### config.mk
export PLATFORM = asap7
export DESIGN_NAME = expr_char_class
export DESIGN_NICKNAME = d
export VERILOG_FILES = /design/src/rtl/expr_stream_checker_pkg.sv /design/src/rtl/expr_stream_checker_char_class.sv
export SDC_FILE = /design/constraint.sdc
export NUM_CORES = 1
export LEC_CHECK = 0
export BUFFER_PORTS_ARGS = -buffer_cell BUFx4_ASAP7_75t_R
export CAP_MARGIN = 15
export CORE_AREA = 1.2 1.2 5.3 5.5
export CORNER = WC
export DETAILED_ROUTE_END_ITERATION = 16
export DIE_AREA = 0 0 6.5 6.7
export SKIP_LAST_GASP = 1
export SLEW_MARGIN = 20
export SYNTH_ARGS = -nofsm -noshare
export SYNTH_HDL_FRONTEND = slang
export SYNTH_SLANG_ARGS = --single-unit
### constraint.sdc
# times in ps, capacitances in fF
create_clock -name vclk -period 150
set_input_delay 15 -clock vclk [all_inputs]
set_output_delay 15 -clock vclk [all_outputs]
set_load 1 [all_outputs]
### src/rtl/expr_stream_checker_pkg.sv
// Shared state encoding and ASCII constants for the expression stream checker.
package expr_pkg;

    typedef enum logic [1:0] {
        EXP_OPND = 2'b00,
        IN_NUM   = 2'b01,
        OPND_END = 2'b10,
        ERR      = 2'b11
    } state_t;

    localparam logic [7:0] CH_LP  = 8'h28;
    localparam logic [7:0] CH_RP  = 8'h29;
    localparam logic [7:0] CH_EQ  = 8'h3D;
    localparam logic [7:0] CH_SP  = 8'h20;
    localparam logic [7:0] CH_ADD = 8'h2B;
    localparam logic [7:0] CH_SUB = 8'h2D;
    localparam logic [7:0] CH_MUL = 8'h2A;
    localparam logic [7:0] CH_DIV = 8'h2F;
    localparam logic [7:0] CH_0   = 8'h30;
    localparam logic [7:0] CH_9   = 8'h39;

    localparam int DCNT_W = 4;

endpackage

### src/rtl/expr_stream_checker_char_class.sv
// One-hot classification of an incoming ASCII byte.
module expr_char_class
    import expr_pkg::*;
#(
    parameter bit ALLOW_SPACE = 1'b1
) (
    input  logic [7:0] in,
    output logic       is_digit,
    output logic       is_op,
    output logic       is_lp,
    output logic       is_rp,
    output logic       is_eq,
    output logic       is_sp,
    output logic       is_bad
);
    always_comb begin
        is_digit = (in >= CH_0) && (in <= CH_9);
        is_op    = (in == CH_ADD) || (in == CH_SUB) || (in == CH_MUL) || (in == CH_DIV);
        is_lp    = (in == CH_LP);
        is_rp    = (in == CH_RP);
        is_eq    = (in == CH_EQ);
        is_sp    = ALLOW_SPACE && (in == CH_SP);
        is_bad   = !(is_digit || is_op || is_lp || is_rp || is_eq || is_sp);
    end
endmodule

# [Word level (Yosys, flattened, before mapping)]
# Index checks and enable logic that the tools add are counted.
[op_classes] eq_ne=8 magnitude_cmp=2 reduce_logical=10
[ops] operator="== test 8 x 6 -> 1 bit, second input constant" n=8
[ops] operator=">= comparator 8 x 6 -> 1 bit, second input constant" n=1
[ops] operator="less-or-equal comparator 8 x 6 -> 1 bit, second input constant" n=1
[ops] operator="logical OR 1 bit" n=8
[ops] operator="logical AND 1 bit" n=1
[ops] operator="zero test 1 bit" n=1
[totals] in_bits=8 word_cells=20 output_inout_bits=7 register_bits=0

# [Longest topological paths before layout]
# Gate-level depths: netlist of run 1.
[depth] word_depth=10 depth_mapped=4

# [Worst setup path before layout of run 1]
# OpenSTA, ideal clock, no wires.
[synth_path] path_kind="input -> output" startpoint="in in[5]" endpoint="out is_digit" arrival_ps=154.0 cell_stages=4 setup_slack_ps=-19.0 n_path_buf=1 cell_sequence="INVx1 NOR3x1 OA211x2 BUFx6f"
[synth_via] elab_chain_len=2 elab_cells_between_ends=3 classes_between="order compare (2); reduce/logical (1)"
[synth_rtl] element="from (decl)" line_no="expr_stream_checker_char_class.sv:7" rtl="input logic [7:0] in,"
[synth_rtl] element=">= comparator 8 x 6 -> 1 bit or less-or-equal comparator 8 x 6 -> 1 bit (tied branches)" line_no="expr_stream_checker_char_class.sv:17" rtl="is_digit = (in >= CH_0) && (in <= CH_9);"
[synth_rtl] element="logical AND 1 bit *" line_no="expr_stream_checker_char_class.sv:17"
[synth_rtl] element="to (decl)" line_no="expr_stream_checker_char_class.sv:8" rtl="output logic is_digit,"
# Mark *: on every way between the ends. The rest lies on a longest branch, timed or not.

# [Final worst setup path of run 1]
[layout_path] startpoint="in in[5]" endpoint="out is_bad"
[layout_via] elab_chain_len=10 elab_cells_between_ends=20 classes_between="order compare (2); eq/ne (8); reduce/logical (10)"
[layout_rtl] element="parallel branches: the longest is 8 deep, another holds >= comparator 8 x 6 -> 1 bit"
[layout_rtl] element="logical OR 1 bit *" line_no="expr_stream_checker_char_class.sv:23" rtl="is_bad = !(is_digit || is_op || is_lp || is_rp || is_eq || is_sp);"
[layout_rtl] element="zero test 1 bit *" line_no="expr_stream_checker_char_class.sv:23"
[layout_rtl] element="to (decl)" line_no="expr_stream_checker_char_class.sv:14" rtl="output logic is_bad"
# Every way passes the cells marked *.

==> impl_metrics.toml, run 1 <==
[grt]
global_route_wire_length_before_repair_um = 137
grt-ovfl-total = 0
grt_pass1_vias = 304
grt_max_degree = 7
grt.total_usage_pct = 2.356

[drt]
drt_pre_antenna_iters = 1
routedLengthm2_um = 28
detail_route.wl_per_cell_um = 1.113
drt_first_iter_violations = 0
detailroute.via_count = 291
dr.max_layer_used = "M5"
wl_m3_um = 40
route.m4.wl_um = 6
via_per_inst = 4.099
final_antenna_net_count = 0
routed_wirelength_um = 79
post-route-drc-count = 0

[final_layout]
design.final.nets = 51
area_delta_synth_final_pct = 226.2
area_of_the_multi_input_gates_um2 = 2.522
num-clock-buffers = 0
n_fill_cell = 78
design.seq.count = 0
num_antenna_cells = 0
post_route_cells_drive_above_1_share_pct = 75.61
seq_area_um2 = 0
utilization_of_the_core_after_routing_pct = 43.20
instances_no_fill = 71
final_design_area_no_fill_um2 = 7.086

[timing]
worst_pin_slew_ps = 47.23
fin_crit_sh_pct = 125.6
hold_violations = 0
report.final.slew_viol_count = 0
period_minus_slack_ps = 188.5
report.final.setup_viol = 7
setup_total_negative_slack_ps = -199.1
hold_slack_ps = 106.6
setup_ws_ps = -38.47
relSlewSlack_pct = 85.24
rsz0062_at_grt = "yes"
max_clock_freq_mhz = 5306

[synth]
post_synth_instance_area_um2 = 2.172
mean_area_per_synthesized_cell_um2 = 0.09873
synth.net_count = 30
netlist-cell-type-count = 13
synthesis.yosys.warnings = 1
number_of_instances_in_the_synthesized_netlist = 22
synth_seq_area_share_pct = 0

[die]
coreArea_um2 = 16.40
effective_utilization_at_floorplan_pct = 13.24
rows = 15
die_area_um2 = 43.55
num_io_pins = 15
fp.dieH_um = 6.700
die_width_um = 6.500

[placed_design]
port-buffer-count = 15
dpl_cell_area_um2 = 5.045
place_worst_setup_slack_ps = -70.92
globalplace.congestion = 0.4486
dpl.cell_count = 71
dp_wirelength_um = 67.70

[hold_path]
hold_path.class = "input port to output port"
min_from = "in[4]"
hold-path-endpoint = "is_eq"
timing.hold.worst_path_depth = 3

[setup_path]
instance_count_on_the_critical_path = 5
critPathSlowestCell = "OR4x1"
critical_path_arrival_ps = 173
worstSetupEndpointType = "output port"
worst-setup-path-type = "input port to output port"
worst-path-buf-inv = 3
startpoint_type = "input port"
crit_required_ps = 135
crit_path_max_incr_delay_ps = 60
path_max_fanout = 2
path_cells = "BUFx12f -> INVx5 -> OR3x1 -> OR4x1 -> BUFx4f"
critPathTopFamily = "simple AND/OR/NAND/NOR gates"

[job]
timing.max_cap.violations = 0

[status]
status = "finished, violations left"
failed_checks = "negative setup slack"

[power]
power_leakage_nw = 117.0
ir_worst_vdd_uv = 791.7
power_density_nw_per_um2 = 3534
p_total_mw = 0.02504

[clock_network]
cts_setup_buffers = 0
==> synth_stat cells, drive strengths merged <==
cell,instances,share of area (%)
INV,5,10
AND3,3,12
AND5,3,16
AND4,2,9.4
AOI211,1,8.1
BUF,1,6.7
NAND2,1,4.0
NOR2,1,6.7
NOR3,1,7.4
OA211,1,5.4
OAI21,1,5.4
OR3,1,4.0
OR4,1,4.7
==> final cells by class <==
type,instances,share of cell area [%]
inverter,5,4.938
multi-input combinational,16,35.60
tap,30,12.35
timing repair buffer,20,47.12
==> layout by cell type, fill, tap and decap left out, drive strengths merged <==
cell    synthesis  routed
OA211           1       1
NOR3            1       1
AND5            3       3
NAND2           1       1
BUF             1      20
AND4            2       2
AND3            3       3
OR3             1       1
NOR2            1       1
AOI211          1       1
INV             5       5
OR4             1       1
OAI21           1       1
==> cell families (layout without fill, tap and decap cells) <==
group	Yosys count	in the layout	synth area share [%]
AND/OR/NAND/NOR	13	13	64.43
buffers and inverters	6	25	16.78
AO/OA/AOI/OAI	3	3	18.79
==> per-layer routing <==
layer	GRT usage, %	vias to the layer above
M1	-	122
M7	0	-
M2	5.277	146
M5	0.5144	0
M4	0.4850	8
M3	5.030	15
M6	0	0
==> worst max-delay path by stage <==
stage | from | end | slack [ps]
after floorplan | in[5] | is_digit | 2
after global placement | in[0] | is_bad | -69
after detailed placement | in[0] | is_bad | -71
after CTS | in[5] | is_bad | -39
after global routing | in[5] | is_bad | -44
final | in[5] | is_bad | -38
==> power breakdown <==
part	switching, mW	leakage, nW	internal [mW]
Combinational	0.00943	117	0.0155
Sequential	0	0	0
Clock	0	0	0
==> repair_timing <==
action,CTS,global route
gates cloned,0,0
hold buffers,0,0
endpoints found under the setup margin,7,7
endpoints found under the hold margin,0,0
gates resized for setup,47,1
pin swaps,15,5
Power figures use the tool's default switching activity.
==> run 2, diff against run 1 <==
--- a/config.mk
+++ b/config.mk
@@ -11,6 +11,7 @@
 export CORNER = WC
 export DETAILED_ROUTE_END_ITERATION = 16
 export DIE_AREA = 0 0 6.5 6.7
+export GPL_ROUTABILITY_DRIVEN = 0
 export SKIP_LAST_GASP = 1
 export SLEW_MARGIN = 20
 export SYNTH_ARGS = -nofsm -noshare
==> constraint.sdc (replaced) <==
# times in ps, capacitances in fF
create_clock -name vclk -period 150
set_input_delay 15 -clock vclk [all_inputs]
set_output_delay 15 -clock vclk [all_outputs]
set_load 5 [all_outputs]
==> impl_metrics.toml, run 2 (same netlist as run 1, synthesis figures left out) <==
[die]
die_area_um2 = 43.55
effective_utilization_at_floorplan_pct = 13.24
num_io_pins = 15
rows = 15
die_width_um = 6.500
coreArea_um2 = 16.40
fp.dieH_um = 6.700

[final_layout]
leading_cell_types_in_the_layout_fill_and_taps_excluded = "14 x BUFx6f, 3 x BUFx12f, 3 x BUFx3"
design.seq.count = 0
design.final.nets = 53
num_antenna_cells = 0
utilization_of_the_core_after_routing_pct = 43.02
area_delta_synth_final_pct = 224.9
layout_commonest_cell = "BUFx6f"
n_fill_cell = 99
num-clock-buffers = 0
seq_area_um2 = 0
area_of_the_multi_input_gates_um2 = 2.362
post_route_cells_drive_above_1_share_pct = 76.74

[timing]
report.final.slew_viol_count = 0
setup_total_negative_slack_ps = -249.3
period_minus_slack_ps = 197.3
relSlewSlack_pct = 86.57
hold_violations = 0
fin_crit_sh_pct = 131.6
max_clock_freq_mhz = 5068
setup_ws_ps = -47.33
rsz0062_at_grt = "yes"
report.final.setup_viol = 7
worst_pin_slew_ps = 42.99

[drt]
detail_route.wl_per_cell_um = 1.055
via_per_inst = 4.055
routed_wirelength_um = 77
drt_first_iter_violations = 7
detailroute.via_count = 296
route.m4.wl_um = 11
routedLengthm2_um = 25
drt_pre_antenna_iters = 2
post-route-drc-count = 0
final_antenna_net_count = 0
wl_m3_um = 33

[power]
ir_worst_vdd_uv = 583.2
p_total_mw = 0.02594
power_leakage_nw = 122.3
power_density_nw_per_um2 = 3676

[placed_design]
place_worst_setup_slack_ps = -77.15
port-buffer-count = 15
dp_wirelength_um = 63.40

[setup_path]
path_cells = "BUFx12f -> INVx11 -> OR3x1 -> OR4x1 -> BUFx6f"
path_max_fanout = 2
worst-path-buf-inv = 3
worstSetupEndpointType = "output port"
worst-setup-path-type = "input port to output port"
critical_path_arrival_ps = 182
crit_required_ps = 135
critPathTopFamily = "simple AND/OR/NAND/NOR gates"
crit_path_max_incr_delay_ps = 61
critPathSlowestCell = "OR4x1"
startpoint_type = "input port"

[grt]
global_route_wire_length_before_repair_um = 133
grt_util_m4_pct = 1.455
grt_util_m3_pct = 4.421
grt.total_usage_pct = 2.253
globalRoutem2Util_pct = 4.333
globalRoute.busiestLayer = "M3"
grt_max_degree = 7
grt-ovfl-total = 0
grt_pass1_vias = 338

[clock_network]
cts_hold_buffers = 0

[job]
timing.max_cap.violations = 0

[hold_path]
hold_path.class = "input port to output port"

[status]
status = "finished, violations left"
failed_checks = "negative setup slack"
run 2: changes by cell type in the layout (fill, tap and decap cells not counted), moves of 2 or more:
cell and delta:
BUFx4f -3, BUFx3 +2, INVx2 -2, BUFx6f +7, BUFx12f -3
run 2: layer usage:
| layer | share of wire [%] | up-vias |
|---|---|---|
| M1 | - | 126 |
| M2 | 32 | 148 |
| M3 | 43 | 17 |
| M4 | 14 | 5 |
| M5 | 7.8 | 0 |
| M6 | 0 | 0 |
| M7 | 0 | - |
run 2: stage by stage:
| step | cells | hold slack [ps] | cell area, um^2 |
|---|---|---|---|
| 2_1_floorplan | 22 | 62.49 | 2.464 |
| 3_3_place_gp | 70 | 137.5 | 5.059 |
| 3_5_place_dp | 70 | 137.5 | 5.059 |
| 4_1_cts | 71 | 114.5 | 6.809 |
| 5_1_grt | 73 | 116.5 | 7.057 |
| 6_report | 73 | 114.3 | 7.057 |
run 2: final cells by class:
type               count  share of cell area (%)
well taps             30                   12.40
repair buffers        22                   47.11
inverters              5                   7.025
multi-input cells     16                   33.47
run 2: tightest hold or removal path, stage by stage:
cell	delay, ps
BUFx4f	26
AND3x2	29
BUFx6f	28
run 2: where the power goes:
group / switching, mW / internal [mW] / total [mW]
sequential: 0 / 0 / 0
clock: 0 / 0 / 0
combinational: 0.0106 / 0.0152 / 0.0259
total: 0.0106 / 0.0152 / 0.0259
run 2: what timing repair did:
item                                    in CTS  in global routing
pin swaps                                   12                  7
endpoints found under the setup margin       7                  7
resized for setup                           48                  3
setup buffers                                1                  2
hold endpoints to repair                     0                  0
run 2: worst paths after layout:
path,endpoint,from,cells past startpoint
setup / recovery,is_bad,in[5],5
hold / removal,is_eq,in[4],3
==> run 3, diff against run 2 <==
==> constraint.sdc (replaced) <==
# times in ps, capacitances in fF
create_clock -name vclk -period 150
set_input_delay 15 -clock vclk [all_inputs]
set_output_delay 15 -clock vclk [all_outputs]
set_load 2 [all_outputs]
==> impl_metrics.toml, run 3 (same netlist as run 1, synthesis figures left out) <==
[power]
p_total_mw = 0.02547
ir_worst_vdd_uv = 898.4
power_density_nw_per_um2 = 3550
power_leakage_nw = 122.8

[final_layout]
leading_cell_types_in_the_layout_fill_and_taps_excluded = "10 x BUFx6f, 6 x BUFx12f, 3 x AND5x2, 3 x AND3x1"
seq_area_um2 = 0
utilization_of_the_core_after_routing_pct = 43.73
area_delta_synth_final_pct = 230.3
num-clock-buffers = 0
n_fill_cell = 88
layout_commonest_cell = "BUFx6f"
post_route_cells_drive_above_1_share_pct = 75.61
num_antenna_cells = 0
design.seq.count = 0
design.final.nets = 51

[timing]
hold_violations = 0
fin_crit_sh_pct = 125.4
worst_pin_slew_ps = 46.94
period_minus_slack_ps = 188.1
rsz0062_at_grt = "yes"
report.final.setup_viol = 7
setup_ws_ps = -38.10
max_clock_freq_mhz = 5316
report.final.slew_viol_count = 0
relSlewSlack_pct = 85.33

[grt]
grt.total_usage_pct = 2.372
grt_pass1_vias = 307
grt-ovfl-total = 0
global_route_wire_length_before_repair_um = 134
grt_max_degree = 7

[drt]
drt_first_iter_violations = 5
post-route-drc-count = 0
final_antenna_net_count = 0
drt_pre_antenna_iters = 2
route.m4.wl_um = 3
wl_m3_um = 38
detail_route.wl_per_cell_um = 1.099
routedLengthm2_um = 31
detailroute.via_count = 293
routed_wirelength_um = 78
via_per_inst = 4.127

[die]
coreArea_um2 = 16.40
die_width_um = 6.500
num_io_pins = 15
fp.dieH_um = 6.700
die_area_um2 = 43.55
rows = 15
effective_utilization_at_floorplan_pct = 13.24

[setup_path]
critPathSlowestCell = "OR4x1"
worst-setup-path-type = "input port to output port"
startpoint = "in[5]"
worstSetupEndpointType = "output port"
path_cells = "BUFx12f -> INVx5 -> OR3x1 -> OR4x1 -> BUFx6f"
critical_path_arrival_ps = 173
startpoint_type = "input port"
crit_required_ps = 135
crit_path_max_incr_delay_ps = 60
worst-path-buf-inv = 3
critPathTopFamily = "simple AND/OR/NAND/NOR gates"
path_max_fanout = 2

[hold_path]
min_from = "in[4]"
hold_path.class = "input port to output port"

[clock_network]
cts_hold_buffers = 0
cts_setup_buffers = 0

[status]
status = "finished, violations left"
failed_checks = "negative setup slack"

[placed_design]
dp_wirelength_um = 66.30
port-buffer-count = 15

[job]
timing.max_cap.violations = 0
-- run 3: power breakdown --
part	internal, mW	total [mW]	switching (mW)
clock	0	0	0
combinational	0.0158	0.0255	0.00956
sequential	0	0	0
-- run 3: path summary, 6_finish.rpt --
check	to	cells past startpoint
min	is_eq	3
max	is_bad	5
-- run 3: area by class of cell --
cell class	count	area [um^2]	area share [%]
Timing Repair Buffer	20	3.441	47.97
Tap cell	30	0.8748	12.20
Multi-Input combinational cell	16	2.522	35.16
Inverter	5	0.3353	4.675
-- run 3: metrics by stage --
stage               std cells  setup slack (ps)  hold WS, ps  setup TNS [ps]  cell area (um^2)
global route               71            -44.33        108.8          -244.9             7.173
CTS                        71            -38.60        106.9          -220.8             7.028
finish                     71            -38.10        106.3          -204.7             7.173
floorplan                  22            0.3583        55.42               0             2.333
detailed placement         71            -70.47        131.0          -455.7             5.045
global placement           71            -69.08        131.4          -452.2             5.045
-- run 3: repair_timing --
item	CTS	global route
pin swaps	15	4
resized for setup	49	2
endpoints found under the setup margin	7	7
-- run 3: routing by layer --
layer,GRT usage [%],up-vias,share of wire (%)
M1,-,122,-
M2,5.442,148,40
M3,5.107,15,49
M4,0.1940,8,3.8
M5,0.6173,0,6.4
M6,0,0,0
M7,0,-,0
